[src/rtl/rotary_decoder_if.sv]
// Encoder pins and decoded event outputs of rotary_decoder.
// The master drives the raw encoder lines and the slave (the decoder) reports the decoded events.
interface rotary_decoder_if #(
  parameter int POS_WIDTH = 8
);
  logic                 rot_a;
  logic                 rot_b;
  logic                 rot_press;
  logic                 step;
  logic                 dir;
  logic [POS_WIDTH-1:0] position;
  logic                 press_pulse;

  modport master (
    output rot_a, rot_b, rot_press,
    input  step, dir, position, press_pulse
  );

  modport slave (
    input  rot_a, rot_b, rot_press,
    output step, dir, position, press_pulse
  );
endinterface

[src/rtl/rotary_decoder.sv]
// Quadrature rotary encoder decoder with push switch.
// Each input passes through a synchronizer and a debouncer; a detent is counted when a full 4-transition sequence returns to rest.
module rotary_decoder #(
  parameter int DEBOUNCE_CYCLES = 5000,
  parameter int POS_WIDTH       = 8
) (
  input logic             clk,
  input logic             rst,
  rotary_decoder_if.slave bus
);
  localparam int               CNT_W    = $clog2(DEBOUNCE_CYCLES);
  localparam logic [CNT_W-1:0] CNT_LAST = CNT_W'(DEBOUNCE_CYCLES - 1);
  // Bit order {press, b, a}; encoder rests at a=b=1, switch rests released.
  localparam logic [2:0]       IDLE_LVL = 3'b011;

  logic [2:0]           w_raw;
  logic [2:0]           r_sync_p0;
  logic [2:0]           r_sync_p1;
  logic [2:0]           r_deb_p2;
  logic [CNT_W-1:0]     r_cnt [3];

  logic [1:0]           w_pair;
  logic [1:0]           r_pair_prev;
  logic signed [1:0]    w_delta;
  logic signed [3:0]    w_delta4;
  logic signed [3:0]    w_acc_next;
  logic signed [3:0]    r_acc;
  logic                 w_illegal;
  logic                 w_enter_detent;

  logic                 r_step;
  logic                 r_dir;
  logic [POS_WIDTH-1:0] r_pos;
  logic                 r_press_prev;
  logic                 r_press_pulse;

  function automatic logic signed [1:0] quad_delta(input logic [1:0] prev, input logic [1:0] cur);
    case ({prev, cur})
      4'b11_10, 4'b10_00, 4'b00_01, 4'b01_11: quad_delta = 2'sd1;
      4'b10_11, 4'b00_10, 4'b01_00, 4'b11_01: quad_delta = -2'sd1;
      default:                                quad_delta = 2'sd0;
    endcase
  endfunction

  assign w_raw = {bus.rot_press, bus.rot_b, bus.rot_a};

  // Stage p0/p1: two-flop synchronizers; stage p2: per-input debounce
  always_ff @(posedge clk) begin
    if (rst) begin
      r_sync_p0 <= IDLE_LVL;
      r_sync_p1 <= IDLE_LVL;
      r_deb_p2  <= IDLE_LVL;
      for (int i = 0; i < 3; i++) r_cnt[i] <= '0;
    end else begin
      r_sync_p0 <= w_raw;
      r_sync_p1 <= r_sync_p0;
      for (int i = 0; i < 3; i++) begin
        if (r_sync_p1[i] == r_deb_p2[i]) begin
          r_cnt[i] <= '0;
        end else if (r_cnt[i] == CNT_LAST) begin
          r_deb_p2[i] <= r_sync_p1[i];
          r_cnt[i]    <= '0;
        end else begin
          r_cnt[i] <= r_cnt[i] + CNT_W'(1);
        end
      end
    end
  end

  assign w_pair         = r_deb_p2[1:0];
  assign w_delta        = quad_delta(r_pair_prev, w_pair);
  assign w_delta4       = w_delta;
  assign w_illegal      = ((r_pair_prev ^ w_pair) == 2'b11);
  assign w_acc_next     = w_illegal ? 4'sd0 : (r_acc + w_delta4);
  assign w_enter_detent = (w_pair == 2'b11) && (r_pair_prev != 2'b11);

  // Stage p3: quadrature accumulation, detent detection and press edge
  always_ff @(posedge clk) begin
    if (rst) begin
      r_pair_prev   <= 2'b11;
      r_acc         <= '0;
      r_step        <= 1'b0;
      r_dir         <= 1'b0;
      r_pos         <= '0;
      r_press_prev  <= 1'b0;
      r_press_pulse <= 1'b0;
    end else begin
      r_pair_prev   <= w_pair;
      r_step        <= 1'b0;
      r_press_prev  <= r_deb_p2[2];
      r_press_pulse <= r_deb_p2[2] & ~r_press_prev;
      if (w_enter_detent) begin
        // Only a complete one-way quarter sequence counts; anything else is dropped here.
        r_acc <= '0;
        if (w_acc_next == 4'sd4) begin
          r_step <= 1'b1;
          r_dir  <= 1'b1;
          r_pos  <= r_pos + POS_WIDTH'(1);
        end else if (w_acc_next == -4'sd4) begin
          r_step <= 1'b1;
          r_dir  <= 1'b0;
          r_pos  <= r_pos - POS_WIDTH'(1);
        end
      end else begin
        r_acc <= w_acc_next;
      end
    end
  end

  assign bus.step        = r_step;
  assign bus.dir         = r_dir;
  assign bus.position    = r_pos;
  assign bus.press_pulse = r_press_pulse;
endmodule

[src/flat_wrapper.sv]
// flat-port wrapper written by rule: the top's interface ports become plain ports
module rotary_decoder_flat 
#(
  parameter int DEBOUNCE_CYCLES = 5000,
  parameter int POS_WIDTH       = 8
)
  (clk, rst, bus_rot_a, bus_rot_b, bus_rot_press, bus_step, bus_dir, bus_position, bus_press_pulse);
  rotary_decoder_if #(.POS_WIDTH(POS_WIDTH)) bus_i ();
  input logic clk;
  input logic rst;
  input wire logic [$bits(bus_i.rot_a)-1:0] bus_rot_a;
  input wire logic [$bits(bus_i.rot_b)-1:0] bus_rot_b;
  input wire logic [$bits(bus_i.rot_press)-1:0] bus_rot_press;
  output wire logic [$bits(bus_i.step)-1:0] bus_step;
  output wire logic [$bits(bus_i.dir)-1:0] bus_dir;
  output wire logic [$bits(bus_i.position)-1:0] bus_position;
  output wire logic [$bits(bus_i.press_pulse)-1:0] bus_press_pulse;
  assign bus_i.rot_a = bus_rot_a;
  assign bus_i.rot_b = bus_rot_b;
  assign bus_i.rot_press = bus_rot_press;
  assign bus_step = bus_i.step;
  assign bus_dir = bus_i.dir;
  assign bus_position = bus_i.position;
  assign bus_press_pulse = bus_i.press_pulse;
  rotary_decoder #(.DEBOUNCE_CYCLES(DEBOUNCE_CYCLES), .POS_WIDTH(POS_WIDTH)) u_core (.clk(clk), .rst(rst), .bus(bus_i));
endmodule
[config.mk]
export PLATFORM = asap7
export DESIGN_NAME = rotary_decoder_flat
export DESIGN_NICKNAME = d
export VERILOG_FILES = /design/src/rtl/rotary_decoder_if.sv /design/src/rtl/rotary_decoder.sv /design/src/flat_wrapper.sv
export SDC_FILE = /design/constraint.sdc
export NUM_CORES = 1
export LEC_CHECK = 0
export BUFFER_PORTS_ARGS = -buffer_cell BUFx2_ASAP7_75t_R
export CORE_MARGIN = 2.5
export CORE_UTILIZATION = 50
export CORNER = WC
export CTS_CLUSTER_SIZE = 16
export DETAILED_ROUTE_END_ITERATION = 12
export GPL_ROUTABILITY_DRIVEN = 0
export MAX_ROUTING_LAYER = M5
export PLACE_DENSITY = 0.72
export SLEW_MARGIN = 20
export SYNTH_ARGS = -nofsm -noshare
export SYNTH_HDL_FRONTEND = slang
export SYNTH_SLANG_ARGS = --single-unit
[constraint.sdc]
# times in ps, capacitances in fF
create_clock -name clk -period 890 [get_ports clk]
set_clock_uncertainty 10 [all_clocks]
set_input_delay 133.5 -clock clk [delete_from_list [all_inputs] [get_ports clk]]
set_output_delay 133.5 -clock clk [all_outputs]
set_load 3 [all_outputs]
[asap7_excerpts/config.mk]
# From asap7/config.mk (excerpt)
# A value set with ?= is a default, which the design's own settings replace.
export DONT_USE_CELLS          = *x1p*_ASAP7* *xp*_ASAP7*
export DONT_USE_CELLS          += SDF* ICG*
export PLACE_DENSITY ?= 0.60
export MIN_ROUTING_LAYER       ?= M2
export MIN_CLK_ROUTING_LAYER   ?= M4
export MAX_ROUTING_LAYER       ?= M7
[asap7_excerpts/tech.lef]
# From asap7/lef/asap7_tech_1x_201209.lef (excerpt)
LAYER M2
  TYPE ROUTING ;
  DIRECTION HORIZONTAL ;
  WIDTH 0.018 ;
  PITCH 0.045 0.036 ;
END M2
LAYER M3
  TYPE ROUTING ;
  DIRECTION VERTICAL ;
  PITCH 0.036 ;
  WIDTH 0.018 ;
END M3
LAYER M4
  TYPE ROUTING ;
  DIRECTION HORIZONTAL ;
  PITCH 0.048 ;
  WIDTH 0.024 ;
END M4
LAYER M5
  TYPE ROUTING ;
  DIRECTION VERTICAL ;
  PITCH 0.048 ;
  WIDTH 0.024 ;
END M5
LAYER M6
  TYPE ROUTING ;
  DIRECTION HORIZONTAL ;
  PITCH 0.064 ;
  WIDTH 0.032 ;
END M6
LAYER M7
  TYPE ROUTING ;
  DIRECTION VERTICAL ;
  PITCH 0.064 ;
  WIDTH 0.032 ;
  TYPE ROUTING ;
  DIRECTION VERTICAL ;
END M7
# From asap7/lef/asap7sc7p5t_28_R_1x_220121a.lef (excerpt)
SITE asap7sc7p5t
  CLASS CORE ;
  SIZE 0.054 BY 0.270 ;
END asap7sc7p5t
[asap7_excerpts/setRC.tcl]
# From asap7/setRC.tcl (excerpt)
# Resistance in kohm and capacitance in fF, per um of wire. Final timing uses extracted values instead.
set_layer_rc -layer M2 -resistance 4.62311E-02 -capacitance 1.84542E-01
set_layer_rc -layer M3 -resistance 3.63251E-02 -capacitance 1.53955E-01
set_layer_rc -layer M4 -resistance 2.03083E-02 -capacitance 1.89434E-01
set_layer_rc -layer M5 -resistance 1.93005E-02 -capacitance 1.71593E-01
set_layer_rc -layer M6 -resistance 1.18619E-02 -capacitance 1.76146E-01
set_layer_rc -layer M7 -resistance 1.25311E-02 -capacitance 1.47030E-01
set_wire_rc -signal -resistance 3.23151E-02 -capacitance 1.73323E-01
set_wire_rc -clock -resistance 5.13971E-02 -capacitance 1.44549E-01
[asap7_excerpts/cells.lib]
/* Excerpt of the cell library that the flow read, with its values unchanged. It holds, for a
   selection of cell families, the type with the most total area after synthesis of run 1. It also
   covers part of the worst setup path after layout of run 1. Delay tables are given for some arcs
   of that path. Where several tables fit an arc's edges, the slowest sets its delay; tables that
   set no delay on this path are left out. All files have the units and conditions of the first.
   Everything else is left out. */
/* asap7/lib/NLDM/asap7sc7p5t_SEQ_RVT_SS_nldm_220123.lib */
library (asap7sc7p5t_SEQ_RVT_SS_nldm_220123) {
  delay_model : table_lookup;
  capacitive_load_unit (1,ff);
  leakage_power_unit : "1pW";
  time_unit : "1ps";
  voltage_unit : "1V";
  nom_temperature : 100;
  nom_voltage : 0.63;
  operating_conditions (PVT_0P63V_100C) {
    process : 1;
    temperature : 100;
    voltage : 0.63;
  }
  cell (DFFHQNx1_ASAP7_75t_R) {
    area : 0.2916;
    leakage_power () {
      value : 3148.24;
    }
    pin (QN) {
      direction : output;
      function : "IQN";
    }
    pin (CLK) {
      direction : input;
      capacitance : 0.446638;
    }
    pin (D) {
      direction : input;
      capacitance : 0.524726;
    }
    ff (IQN,IQNN) {
      clocked_on : "CLK";
      next_state : "!D";
    }
  }
}
/* asap7/lib/NLDM/asap7sc7p5t_SIMPLE_RVT_SS_nldm_211120.lib.gz */
library (asap7sc7p5t_SIMPLE_RVT_SS_nldm_211120) {
  lu_table_template (delay_template_7x7_x1) {
    variable_1 : input_net_transition;
    variable_2 : total_output_net_capacitance;
  }
  cell (AND3x1_ASAP7_75t_R) {
    area : 0.08748;
    leakage_power () {
      value : 1507.8;
    }
    pin (Y) {
      direction : output;
      function : "(A * B * C)";
    }
    pin (A) {
      direction : input;
      capacitance : 0.548668;
    }
    pin (B) {
      direction : input;
      capacitance : 0.511133;
    }
    pin (C) {
      direction : input;
      capacitance : 0.510343;
    }
  }
  cell (FAx1_ASAP7_75t_R) {
    area : 0.20412;
    pin (CON) {
      direction : output;
      function : "(!A * !B) + (!A * !CI) + (!B * !CI)";
      timing () {
        related_pin : "CI";
        timing_sense : negative_unate;
        timing_type : combinational;
        when : "(!A * B)";
        cell_rise (delay_template_7x7_x1) {
          index_1 ("5, 10, 20, 40, 80, 160, 320");
          index_2 ("0.72, 1.44, 2.88, 5.76, 11.52, 23.04, 46.08");
          values ( \
            "27.9516, 37.3704, 55.892, 92.704, 166.124, 312.832, 606.115", \
            "29.31, 38.8267, 57.3897, 94.336, 167.778, 314.371, 607.774", \
            "32.0129, 41.5366, 60.1928, 97.097, 170.549, 317.345, 610.632", \
            "38.159, 47.5405, 66.3862, 103.154, 176.615, 323.43, 616.578", \
            "48.9991, 60.1423, 78.7871, 115.905, 189.378, 335.944, 628.896", \
            "62.8874, 77.562, 102.234, 142.413, 215.432, 362.049, 653.64", \
            "81.2644, 100.136, 133.055, 185.991, 268.186, 413.807, 706.208" \
          );
        }
      }
    }
    pin (SN) {
      direction : output;
      function : "(A * B * !CI) + (A * !B * CI) + (!A * B * CI) + (!A * !B * !CI)";
    }
    pin (A) {
      direction : input;
      capacitance : 1.68142;
    }
    pin (B) {
      direction : input;
      capacitance : 1.83977;
    }
    pin (CI) {
      direction : input;
      capacitance : 1.3961;
    }
  }
  cell (NAND2x1_ASAP7_75t_R) {
    area : 0.08748;
    leakage_power () {
      value : 1019.9;
    }
    pin (Y) {
      direction : output;
      function : "(!A) + (!B)";
    }
    pin (A) {
      direction : input;
      capacitance : 0.924899;
    }
    pin (B) {
      direction : input;
      capacitance : 0.924444;
    }
  }
  cell (OR2x2_ASAP7_75t_R) {
    area : 0.08748;
    pin (Y) {
      direction : output;
      function : "(A) + (B)";
      timing () {
        related_pin : "B";
        timing_sense : positive_unate;
        timing_type : combinational;
        cell_fall (delay_template_7x7_x1) {
          index_1 ("5, 10, 20, 40, 80, 160, 320");
          index_2 ("1.44, 2.88, 5.76, 11.52, 23.04, 46.08, 92.16");
          values ( \
            "34.7275, 39.9326, 48.5445, 63.5951, 92.0088, 148.013, 259.644", \
            "35.9717, 41.1937, 49.8034, 64.8681, 93.2879, 149.302, 260.933", \
            "38.7949, 44.0292, 52.6406, 67.7275, 96.1593, 152.161, 263.814", \
            "45.0362, 50.2291, 58.7949, 73.7992, 102.232, 158.231, 269.898", \
            "54.9314, 60.3567, 69.2034, 84.3822, 112.741, 168.696, 280.325", \
            "68.0099, 73.7412, 82.8681, 98.4139, 127.151, 182.829, 294.345", \
            "84.452, 90.7767, 100.509, 116.217, 145.016, 201.208, 313.146" \
          );
        }
      }
    }
    pin (A) {
      direction : input;
      capacitance : 0.473034;
    }
    pin (B) {
      direction : input;
      capacitance : 0.486821;
    }
  }
  cell (XNOR2x2_ASAP7_75t_R) {
    area : 0.16038;
    pin (Y) {
      direction : output;
      function : "(A * B) + (!A * !B)";
      timing () {
        related_pin : "B";
        timing_sense : negative_unate;
        timing_type : combinational;
        when : "!A";
        cell_rise (delay_template_7x7_x1) {
          index_1 ("5, 10, 20, 40, 80, 160, 320");
          index_2 ("1.44, 2.88, 5.76, 11.52, 23.04, 46.08, 92.16");
          values ( \
            "42.586, 47.8199, 57.4526, 76.1083, 113.078, 186.883, 334.347", \
            "43.8185, 49.056, 58.6787, 77.3377, 114.311, 188.113, 335.565", \
            "46.7809, 52.0103, 61.6559, 80.3066, 117.281, 191.08, 338.547", \
            "52.4053, 57.6436, 67.4198, 85.9809, 122.959, 196.761, 344.239", \
            "60.2124, 65.4359, 75.0696, 93.732, 130.708, 204.499, 351.982", \
            "70.7101, 75.972, 85.6014, 104.289, 141.233, 215.052, 362.546", \
            "83.8617, 89.1498, 98.8614, 117.585, 154.546, 228.452, 375.944" \
          );
        }
      }
    }
    pin (A) {
      direction : input;
      capacitance : 0.902191;
    }
    pin (B) {
      direction : input;
      capacitance : 0.858791;
    }
  }
}
# Cells and area after synthesis of run 1, for the excerpt's cell types
# synth_cells_by_type
cell_type	n	area_um2
DFFHQNx1	66	19.246
AND3x1	44	3.849
NAND2x1	35	3.062
OR2x2	19	1.662
XNOR2x2	4	0.642
FAx1	2	0.408
other types (24)	167	16.534
total	337	45.402

# Worst setup path after layout of run 1, arc by arc
# Loads are pin plus wire capacitance. Wire resistance can move a delay away from a plain table lookup.
# layout_path_start
kind	flip-flop to flip-flop
launch_clock_arrival_ps	94.9
# layout_path_arcs
cell_type	arc	edges	input_wire_delay_ps	input_transition_ps	fanout	output_load_fF	arc_delay_ps
DFFHQNx1	CLK to QN	rise to fall	0.0	53.7	2	2.02	98.4
XOR2x1	A to Y	fall to fall	0.1	47.0	4	3.47	54.5
OR2x2	B to Y	fall to fall	0.3	46.0	1	0.62	43.6
AO21x1	A1 to Y	fall to fall	0.0	14.0	1	1.87	39.2
FAx1	B to CON	fall to rise	0.1	28.1	1	1.06	42.3
XOR2x2	B to Y	rise to fall	0.1	68.1	7	4.30	60.6
OR4x1	D to Y	fall to fall	0.2	34.3	1	0.67	61.6
AND4x1	D to Y	fall to fall	0.0	21.4	3	2.20	37.2
NAND2x1	B to Y	fall to rise	0.2	28.1	3	1.80	27.5
OR3x2	B to Y	rise to rise	0.1	39.3	5	6.09	50.2
INVx4	A to Y	rise to fall	0.4	50.0	3	2.86	18.5
FAx1	CI to CON	fall to rise	0.3	19.3	2	1.36	40.2
INVx1	A to Y	rise to fall	0.1	78.4	3	2.19	37.9
OR3x1	C to Y	fall to fall	0.1	41.5	2	1.18	53.7
OR4x1	D to Y	fall to fall	0.1	24.4	1	0.59	59.3
AO21x1	A1 to Y	fall to fall	0.0	20.5	1	0.88	35.1
XNOR2x2	B to Y	fall to rise	0.1	18.0	1	0.50	42.8
AND2x2	B to Y	rise to rise	0.0	13.6	1	0.61	27.5
# layout_capture
arrival_ps	927.1
required_ps	956.1
path_slack_ps	29.1

==> results of run 1 <==
==> through the flow <==
step | worst slack [ps] | cell area [µm²]
after global placement | 51.4 | 48.0
after floorplan | 46.5 | 45.4
after global routing | 2.58 | 50.2
final | 29.1 | 50.2
after CTS | 33.0 | 50.2
after detailed placement | 41.8 | 48.0
==> power by group through the flow <==
stage	Sequential [mW]	Combinational [mW]	Clock, mW
3_3_place_gp	0.0723	0.00239	0
6_report	0.0693	0.00238	0.0623
3_5_place_dp	0.0723	0.00240	0
2_1_floorplan	0.0723	0.00204	0
4_1_cts	0.0693	0.00241	0.0627
5_1_grt	0.0694	0.00250	0.0656
==> per-layer routing <==
| metal | track usage, % | vias to the layer above |
|---|---|---|
| M7 | - | - |
| M6 | - | 0 |
| M5 | 1.65 | 0 |
| M4 | 1.49 | 27 |
| M3 | 7.83 | 67 |
| M2 | 8.63 | 1452 |
| M1 | - | 1178 |
==> synth_stat cells, drive strengths merged <==
cell	number
NOR2	5
AND3	44
INV	31
NAND3	1
BUF	9
AOI21	3
AND2	20
AO31	4
XNOR2	6
AND5	4
AND4	5
OAI21	10
OR3	26
XOR2	13
OR4	8
OA211	4
DFFHQN	66
OA21	7
OR2	19
FA	2
AO21	6
NOR3	3
OR5	5
NAND2	36
==> flip-flops by register name, summed over array words and instances, names as in the netlist <==
signal                  flops
u_core.bus.position         8
u_core.r_acc                4
u_core.bus.dir              1
u_core.r_cnt               39
u_core.r_sync_p1            3
u_core.r_sync_p0            3
u_core.r_pair_prev          2
u_core.bus.step             1
u_core.bus.press_pulse      1
u_core.r_press_prev         1
u_core.r_deb_p2             3
==> cell type report <==
type	instances	share of cell area, %
multi-input combinational	231	47.5
inverter	31	2.79
tap	68	3.95
clock inverter	2	0.406
timing repair buffer	20	2.90
clock buffer	14	4.09
sequential	66	38.3
==> worst max-delay path by stage <==
stage                           from  slack, ps                      to  cells past startpoint
2_1_floorplan  u_core.r_pair_prev[1]         47  u_core.bus.position[4]                     17
6_report       u_core.r_pair_prev[0]         29  u_core.bus.position[4]                     17
4_1_cts           u_core.r_deb_p2[1]         33  u_core.bus.position[4]                     17
3_5_place_dp      u_core.r_deb_p2[1]         42  u_core.bus.position[4]                     17
5_1_grt           u_core.r_deb_p2[1]          3  u_core.bus.position[4]                     17
3_3_place_gp      u_core.r_deb_p2[1]         51  u_core.bus.position[4]                     17
==> placed cells by master, fill, tap and decap left out, drive strengths merged, types with 2 or more instances in the layout <==
cell,synthesis,routed
AND2,20,20
AND3,44,44
AND4,5,5
AND5,4,4
AO21,6,6
AO31,4,4
AOI21,3,3
BUF,9,34
DFFHQN,66,66
FA,2,2
INV,31,33
NAND2,36,36
NOR2,5,5
NOR3,3,3
OA21,7,7
OA211,4,4
OAI21,10,10
OR2,19,19
OR3,26,26
OR4,8,8
OR5,5,5
XNOR2,6,6
XOR2,13,13
==> worst max-delay path, stage by stage, from the launching register on <==
cell	delay [ps]
DFFHQNx1	98
XOR2x1	55
OR2x2	44
AO21x1	39
FAx1	42
XOR2x2	61
OR4x1	62
AND4x1	37
NAND2x1	28
OR3x2	50
INVx4	19
FAx1	40
INVx1	38
OR3x1	54
OR4x1	59
AO21x1	35
XNOR2x2	43
AND2x2	28
==> logic make-up after synthesis <==
kind of cell / after synthesis / synth area share [%]
xor gates and xnor gates: 19 / 6.81
and+or+nand+nor: 176 / 35.7
DFF: 66 / 42.4
adders and majority gates: 2 / 0.899
AOI/OAI and AO/OA: 34 / 9.15
buffers and inverters: 40 / 5.01
==> metrics.md, run 1 <==
| Metric | Value |
|---|---|
| Outcome | finished clean |
| Count of final max-slew check failures | 0 |
| Endpoint of the most critical register-to-register path | u_core.bus.position[4] |
| Net count reported at finish | 366 |
| Global-route congestion overflow total | 0 |
| Int Pwr | 0.105 mW |
| Worst hold-check path type | input pin to flop |
| HPWL after detailed placement | 489 µm |
| Mean number of vias per cell | 6.31 |
| Wire length per cell | 1.54 µm |
| Clock tree from TritonCTS | done |
| Endpoint arrival time on the critical path | 927 ps |
| Final Critical Period | 861 ps |
| Origin of the worst min-delay path | bus_rot_press |
| Kind of critical path | flop to flop |
| Worst EP required | 956 ps |
| Combinational share of power | 1.8% |
| Maximum operating frequency | 1160 MHz |
| Largest area contributor in the synthesized netlist | DFFHQNx1 |
| Count of input and output buffers | 15 |
| Number of flip-flops and latches in the synthesized netlist | 66 |
| Endpoint type of the worst setup path | flop |
| Clock Latency Late Sink | 97 ps |
| DIE WIDTH | 14.5 µm |
| Antenna diode instance count | 0 |
| Launching point of the worst reg2reg path | u_core.r_pair_prev[0] |
| End point of the most critical hold path | u_core.r_sync_p0[2] |
| Mapped Nets | 344 |
| FF+latch area | 19.2 µm² |
| Peak supply drop | 0.000981 V |
| Mapped cell area | 45.4 µm² |
| Largest net degree at the start of global routing | 20 |
| Part of the Yosys area used for sequential elements | 42.4% |
| Sw Share | 20.8% |
| Floorplan Core Area | 86.8 µm² |
| M3 wirelength from detailed routing | 319 µm |
| Sequential fraction of design power | 51.7% |
| Power density over cell area | 2670 nW/µm² |
| Root cell of the clock tree | BUFx2 |
| Worst R2R Path Depth | 17 |
| Mean cell area of the mapped netlist | 0.135 µm² |
| Final setup vio count | 0 |
| Setup bufs post-CTS | 0 |
| Count of TritonRoute iterations in the first routing pass | 2 |
| P_sw | 0.0278 mW |
| Post-route setup TNS | 0 ps |
| Highest net fanout along the worst path | 7 |
| Mapped Cells | 337 |
| Transition time at the pin with the least slew margin | 212 ps |
| Starting Density | 52.3% |
| Max Cap Violations | 0 |
| Main area contributors after synthesis | DFFHQNx1, AND3x1, NAND2x1 |
| Number of warnings printed during yosys synthesis | 1 |
| Count of non-filler cells in the finished layout | 432 |
| Unrepaired setup endpoints after global routing | false |
| M2 layer wirelength in the final routing | 287 µm |
| Post-synthesis cell type count | 30 |
| Hold depth | 2 |
| Vias | 2,724 |
| Clock power share | 46.5% |
| Rel. slew slack | 33.7% |
| Total clock buffers created by CTS | 9 |
| Number of top-level design ports | 16 |
| Wire length of the first global-routing pass | 1140 µm |
| Number of global-route vias before repair | 2,679 |
| Area growth from synthesis to final layout | 10.6% |
| Die Area | 211 µm² |
| Power Total | 0.134 mW |
| Fillcell total | 455 |
| Die span in y | 14.5 µm |
| Row Count | 34 |
| DR iter-0 viols | 64 |
| Clock slew at reported path FFs | 54 ps |
| Fraction of the cycle the final worst path needs | 96.7% |
| Multi-input gate area in the final layout | 23.9 µm² |
| DRT antenna net count | 0 |
| Total global routing track utilization | 5.24% |
| Fin Hold WS | 49.9 ps |
| DRC viols | 0 |
| Highest Signal Layer | M5 |
| Clock net sink count | 66 |
| Post-cts sizing count | 0 |
| Reg-to-reg slack, setup | 29 ps |
| Deepest clock path buffer count | 2 |
| Total placed cells including tap cells | 416 |
| Fraction of final layout cells sized beyond drive strength 1 | 30.2% |
| Post-cts hold buffer count | 0 |
| Total detailed-routing wirelength | 665 µm |
| Total M4 wirelength after detailed routing | 39 µm |
| H-tree depth | 3 |
| Hold Fails Final Rpt | 0 |
| Finished Core Util | 57.9% |
| CP Launch Type | flop |
| Leak pwr | 677 nW |
| Share of the synthesized area in the top cell type | 42.4% |
Note: power is estimated with default switching activity, not from simulation.
==> inputs of run 2 (changes only) <==
--- a/config.mk
+++ b/config.mk
@@ -12,6 +12,7 @@
 export CTS_CLUSTER_SIZE = 16
 export DETAILED_ROUTE_END_ITERATION = 12
 export GPL_ROUTABILITY_DRIVEN = 0
+export GPL_TIMING_DRIVEN = 0
 export MAX_ROUTING_LAYER = M5
 export PLACE_DENSITY = 0.72
 export SLEW_MARGIN = 20
==> run 2 against run 1 <==
Hold slack improved by 3.8 ps. Register-to-register slack improved by 5 ps. Count of clock-buffer cells in the layout is 1 higher. Via count grew 3.5%. Non-clock buffer count increased by 12. Global-route usage shrank 0.18 points. Routed wire length fell by 1.4%. Fmax rose by 0.63%. Largest power group unchanged.
==> metrics.md, run 2 (same netlist as run 1, synthesis figures left out) <==
| Metric | Value |
|---|---|
| Outcome | finished clean |
| Number of global-route vias before repair | 2,667 (-0.45%) |
| Kind of critical path | flop to flop |
| Clock power share | 36.1% (-10 points) |
| Register containing the most flip-flops in the final layout | u_core.r_cnt |
| Antenna diode instance count | 0 (unchanged) |
| Global-route congestion overflow total | 0 (unchanged) |
| Leading cell type in the layout, fill and taps excluded | DFFHQNx1 |
| Fraction of the cycle the final worst path needs | 96.1% (-0.60 points) |
| Total detailed-routing wirelength | 656 µm (-1.4%) |
| Worst EP required | 953 ps (-3 ps) |
| Fillcell total | 471 (+3.5%) |
| Wire length per cell | 1.48 µm (-4.0%) |
| Peak supply drop | 0.000721 V (-26%) |
| Rel. slew slack | 61.6% (+28 points) |
| Worst setup timing slack at the placement stage | 5.80 ps (-36.0 ps) |
| Mean number of vias per cell | 6.35 (+0.69%) |
| Clock slew at reported path FFs | 47 ps (-7 ps) |
| Unrepaired setup endpoints after global routing | false |
| Number of flip-flops in the largest register | 39 (unchanged) |
| Row Count | 34 (unchanged) |
| Count of input and output buffers | 14 (-1) |
| Maximum operating frequency | 1170 MHz (+0.63%) |
| Endpoint arrival time on the critical path | 919 ps (-8 ps) |
| CP Launch Type | flop |
| Global routing M2 resource utilization | 8.60% (-0.030 points) |
| Endpoint type of the worst setup path | flop |
| Fraction of final layout cells sized beyond drive strength 1 | 33.0% (+2.8 points) |
| Clock net sink count | 66 (unchanged) |
| Total clock buffers created by CTS | 9 (unchanged) |
| Transition time at the pin with the least slew margin | 123 ps (-89.1 ps) |
| Die span in y | 14.5 µm (unchanged) |
| Final setup vio count | 0 (unchanged) |
| H-tree depth | 3 (unchanged) |
| Final Critical Period | 856 ps (-5.36 ps) |
| DRC viols | 0 (unchanged) |
| Total global routing track utilization | 5.06% (-0.18 points) |
| M2 layer wirelength in the final routing | 285 µm (-0.70%) |
| Finished Core Util | 58.2% (+0.34 points) |
| Setup ws final | 34.4 ps (+5.36 ps) |
| P_sw | 0.0242 mW (-13%) |
| DIE WIDTH | 14.5 µm (unchanged) |
| Wire length of the first global-routing pass | 1120 µm (-1.9%) |
| Floorplan Core Area | 86.8 µm² (unchanged) |
| Placed Area | 48.4 µm² (+0.91%) |
| Deepest clock path buffer count | 2 (unchanged) |
| Clock tree from TritonCTS | done |
| Combinational share of power | 2.2% (+0.4 points) |
| M3 Track Usage GR | 7.40% (-0.44 points) |
| Net count reported at finish | 378 (+3.3%) |
| Most used routing layer in global routing | M2 |
| Sw Share | 21.6% (+0.78 points) |
| Area growth from synthesis to final layout | 11.3% |
| Worst hold-check path type | input pin to flop |
| Count of TritonRoute iterations in the first routing pass | 4 (+2) |
| Post-route setup TNS | 0 ps (unchanged) |
| Int Pwr | 0.0874 mW (-17%) |
| Die Area | 211 µm² (unchanged) |
| HPWL after detailed placement | 480 µm (-1.7%) |
| Vias | 2,819 (+3.5%) |
| DR iter-0 viols | 54 (-16%) |
| Max Cap Violations | 0 (unchanged) |
| Leak pwr | 694 nW (+2.4%) |
| Total M4 wirelength after detailed routing | 40 µm (+2.6%) |
| Power density over cell area | 2220 nW/µm² (-17%) |
| Sequential fraction of design power | 61.7% (+10 points) |
| Design area | 50.5 µm² (+0.58%) |
| Highest net fanout along the worst path | 7 (unchanged) |
| Largest net degree at the start of global routing | 11 (-45%) |
| Count of final max-slew check failures | 0 (unchanged) |
| DRT antenna net count | 0 (unchanged) |
| Number of top-level design ports | 16 (unchanged) |
| M4 usage | 1.55% (+0.056 points) |
| M3 wirelength from detailed routing | 314 µm (-1.6%) |
| Clock Latency Late Sink | 94 ps (-4 ps) |
| Hold Fails Final Rpt | 0 (unchanged) |
| Root cell of the clock tree | BUFx2 |
| Most used cells in the layout excluding fill and tap cells | DFFHQNx1, AND3x1, BUFx2 |
| Starting Density | 52.3% (unchanged) |
[run 2: layout make-up]
cell class / count / area, µm² / area share [%]
Timing Repair Buffer: 23 / 1.68 / 3.32
Clock inverter: 1 / 0.0729 / 0.144
Sequential cell: 66 / 19.2 / 38.1
Tap cell: 68 / 1.98 / 3.92
Inverter: 31 / 1.40 / 2.77
Clock buffer: 15 / 1.31 / 2.60
Buffer: 9 / 0.875 / 1.73
Multi-Input combinational cell: 231 / 24.0 / 47.4
[run 2: worst paths after layout]
kind                         startpoint                     end  slack, ps  depth (start not counted)
setup / recovery  u_core.r_pair_prev[0]  u_core.bus.position[4]         34                         18
hold / removal            bus_rot_press     u_core.r_sync_p0[2]         54                          2
setup reg to reg  u_core.r_pair_prev[0]  u_core.bus.position[4]         34                         18
hold reg to reg     u_core.r_sync_p0[0]     u_core.r_sync_p1[0]         57                          1
[run 2: timing repair]
action | in CTS | in global routing
setup buffers | 1 | 8
gates resized for setup | 0 | 2
pin swaps | 0 | 5
hold buffers | 0 | 0
setup endpoints to repair | 2 | 2
[run 2: critical path, cell delays in order (launching register included)]
cell and delay, ps:
DFFHQNx1 88, BUFx6f 36, XOR2x1 47, OR2x2 42, AO21x1 37, FAx1 37, XOR2x2 62, OR4x1 63
AND4x2 37, NAND2x2 21, OR3x2 42, INVx4 16, FAx1 37, INVx1 37, OR3x1 54, OR4x1 60
AO21x1 37, XNOR2x2 44, AND2x2 27
[run 2: stage by stage]
stage               total power, mW  hold slack (ps)  instances
CTS                           0.113             51.1        436
global route                  0.115             43.9        444
floorplan                    0.0743             57.4        337
finish                        0.112             53.7        444
global placement             0.0748             57.6        419
detailed placement           0.0748             58.1        419
[run 2: power groups by stage]
stage | Clock [mW] | Combinational, mW | Sequential [mW]
after global routing | 0.0434 | 0.00263 | 0.0693
final | 0.0406 | 0.00249 | 0.0693
after detailed placement | 0 | 0.00250 | 0.0723
after CTS | 0.0413 | 0.00251 | 0.0693
after floorplan | 0 | 0.00204 | 0.0723
after global placement | 0 | 0.00249 | 0.0723
[run 2: metal layers]
metal | part of all wire (%) | up-vias
M3 | 48 | 97
M5 | 2.4 | 0
M4 | 6.1 | 22
M1 | - | 1203
M7 | 0 | -
M2 | 43 | 1497
M6 | 0 | 0
==> inputs of run 3 (changes only) <==
--- a/config.mk
+++ b/config.mk
@@ -9,12 +9,14 @@
 export CORE_MARGIN = 2.5
 export CORE_UTILIZATION = 50
 export CORNER = WC
+export CTS_CLUSTER_DIAMETER = 5
 export CTS_CLUSTER_SIZE = 16
 export DETAILED_ROUTE_END_ITERATION = 12
 export GPL_ROUTABILITY_DRIVEN = 0
 export GPL_TIMING_DRIVEN = 0
 export MAX_ROUTING_LAYER = M5
 export PLACE_DENSITY = 0.72
+export SETUP_SLACK_MARGIN = 50.0
 export SLEW_MARGIN = 20
 export SYNTH_ARGS = -nofsm -noshare
 export SYNTH_HDL_FRONTEND = slang
==> constraint.sdc (replaced) <==
# times in ps, capacitances in fF
create_clock -name clk -period 1000 [get_ports clk]
set_clock_uncertainty 10 [all_clocks]
set_input_delay 150 -clock clk [delete_from_list [all_inputs] [get_ports clk]]
set_output_delay 150 -clock clk [all_outputs]
set_load 3 [all_outputs]
==> run 3 against run 2 <==
Utilization fell by 0.84 points. Sequential power fell by 11%. Sequential share of layout area grew 0.56 points. Via count shrank 0.57%. Critical path type unchanged.
==> metrics.md, run 3 (same netlist as run 1, synthesis figures left out) <==
| Metric | Value |
|---|---|
| Clock Latency Late Sink | 94 ps (about the same) |
| Root cell of the clock tree | BUFx2 |
| CP Launch Type | flop |
| Post-cts hold buffer count | 0 (unchanged) |
| Kind of critical path | flop to flop |
| Highest net fanout along the worst path | 7 (unchanged) |
| Transition time at the pin with the least slew margin | 123 ps (-0.274 ps) |
| Worst hold-check path type | flop to flop |
| Outcome | finished clean |
| Clock slew at reported path FFs | 47 ps (about the same) |
| Number of flip-flops in the largest register | 39 (unchanged) |
| Unrepaired setup endpoints after global routing | false |
| Peak supply drop | 0.000643 V (-11%) |
| Clock net sink count | 66 (unchanged) |
| Total M4 wirelength after detailed routing | 42 µm (+5.0%) |
| Starting Density | 52.3% (unchanged) |
| Rel. slew slack | 61.7% (+0.086 points) |
| Post-route setup TNS | 0 ps (unchanged) |
| Max Cap Violations | 0 (unchanged) |
| Endpoint arrival time on the critical path | 956 ps (+37 ps) |
| Deepest clock path buffer count | 2 (unchanged) |
| Final setup vio count | 0 (unchanged) |
| Hold depth | 1 (-1) |
| Count of final max-slew check failures | 0 (unchanged) |
| Most used cells in the layout excluding fill and tap cells | DFFHQNx1, AND3x1, NAND2x1 |
| Placed Area | 48.4 µm² (unchanged) |
| Antenna diode instance count | 0 (unchanged) |
| Worst EP required | 1064 ps (+110 ps) |
| Row Count | 34 (unchanged) |
| H-tree depth | 3 (unchanged) |
| Clock tree from TritonCTS | done |
| Final Critical Period | 892 ps (+36.7 ps) |
| DRC viols | 0 (unchanged) |
| Wire length of the first global-routing pass | 1120 µm (+0.18%) |
| Fraction of final layout cells sized beyond drive strength 1 | 30.8% (-2.2 points) |
| Leading cell type in the layout, fill and taps excluded | DFFHQNx1 |
| Register containing the most flip-flops in the final layout | u_core.r_cnt |
| Total clock buffers created by CTS | 9 (unchanged) |
| Hold Fails Final Rpt | 0 (unchanged) |
| HPWL after detailed placement | 480 µm (unchanged) |
| Maximum operating frequency | 1120 MHz (-4.1%) |
| Vias | 2,803 (-0.57%) |
| Total detailed-routing wirelength | 648 µm (-1.2%) |
| DRT antenna net count | 0 (unchanged) |
| Wire length per cell | 1.49 µm (+0.82%) |
| Net count reported at finish | 369 (-2.4%) |
| DIE WIDTH | 14.5 µm (unchanged) |
| DR iter-0 viols | 57 (+5.6%) |
| Design area | 49.8 µm² (-1.4%) |
| Worst setup timing slack at the placement stage | 116 ps (+110 ps) |
| Setup ws final | 108 ps (+73.3 ps) |
| Leak pwr | 674 nW (-2.8%) |
| Post-cts sizing count | 0 (unchanged) |
| Die span in y | 14.5 µm (unchanged) |
| M2 layer wirelength in the final routing | 282 µm (-1.1%) |
| Count of TritonRoute iterations in the first routing pass | 3 (-1) |
| Setup bufs post-CTS | 0 (-1) |
| Fraction of the cycle the final worst path needs | 89.2% (-6.9 points) |
| Total global routing track utilization | 5.06% (about the same) |
| Number of top-level design ports | 16 (unchanged) |
| Floorplan Core Area | 86.8 µm² (unchanged) |
| M3 wirelength from detailed routing | 303 µm (-3.5%) |
| Worst R2R Path Depth | 17 (-1) |
| Power density over cell area | 2010 nW/µm² (-9.6%) |
| Global-route congestion overflow total | 0 (unchanged) |
| Count of input and output buffers | 14 (unchanged) |
| Mean number of vias per cell | 6.44 (+1.5%) |
| Area growth from synthesis to final layout | 9.67% |
| Number of global-route vias before repair | 2,659 (-0.30%) |
| Largest net degree at the start of global routing | 11 (unchanged) |
| Endpoint type of the worst setup path | flop |
| Die Area | 211 µm² (unchanged) |
-- run 3: changes by cell type in the layout (fill, tap and decap cells not counted), sizes merged --
cell | before | now
BUF | 47 | 38
-- run 3: final cells by class --
cell class / count / area [µm²]
multi-input cells: 231 / 23.9
repair buffers: 14 / 1.02
flip-flops and latches: 66 / 19.2
plain buffers: 9 / 0.875
well taps: 68 / 1.98
inverters: 31 / 1.40
clock inverters: 1 / 0.0729
fillers: 474 / 37.0
clock buffers: 15 / 1.31
-- run 3: per-layer routing --
layer	vias to the layer above	part of all wire, %	track usage (%)
M7	-	0	-
M6	0	0	-
M5	0	2.8	1.42
M4	25	6.5	1.55
M3	92	47	7.41
M2	1500	44	8.60
M1	1186	-	-
-- run 3: final timing paths --
| check | start | endpoint | slack [ps] |
|---|---|---|---|
| max | u_core.r_pair_prev[1] | u_core.bus.position[4] | 108 |
| min | u_core.r_sync_p0[0] | u_core.r_sync_p1[0] | 57 |
| max reg2reg | u_core.r_pair_prev[1] | u_core.bus.position[4] | 108 |
| min reg2reg | u_core.r_sync_p0[0] | u_core.r_sync_p1[0] | 57 |
-- run 3: report_power, final --
| part | internal, mW | switching (mW) | total [mW] |
|---|---|---|---|
| clock | 0.0157 | 0.0204 | 0.0361 |
| sequential | 0.0613 | 0.000242 | 0.0617 |
| combinational | 0.000814 | 0.000959 | 0.00226 |
| total | 0.0778 | 0.0216 | 0.100 |
-- run 3: metrics by stage --
step                total power, mW  hold slack, ps  cells  utilization [%]
global route                  0.103            60.4    435             57.4
CTS                           0.101            57.6    435             57.4
floorplan                    0.0662            57.4    337                -
detailed placement           0.0667            58.1    419             55.8
global placement             0.0666            57.6    419             55.8
finish                        0.100            57.2    435             57.4
-- run 3: critical path: stages, from the launching register on --
cell and delay [ps]:
DFFHQNx1 122, XNOR2x1 59, OR2x2 43, AO21x1 39, FAx1 42, XOR2x2 60, OR4x1 62, AND4x1 38
NAND2x1 29, OR3x2 51, INVx4 19, FAx1 38, INVx1 38, OR3x1 54, OR4x1 59, AO21x1 37
XNOR2x2 44, AND2x2 27
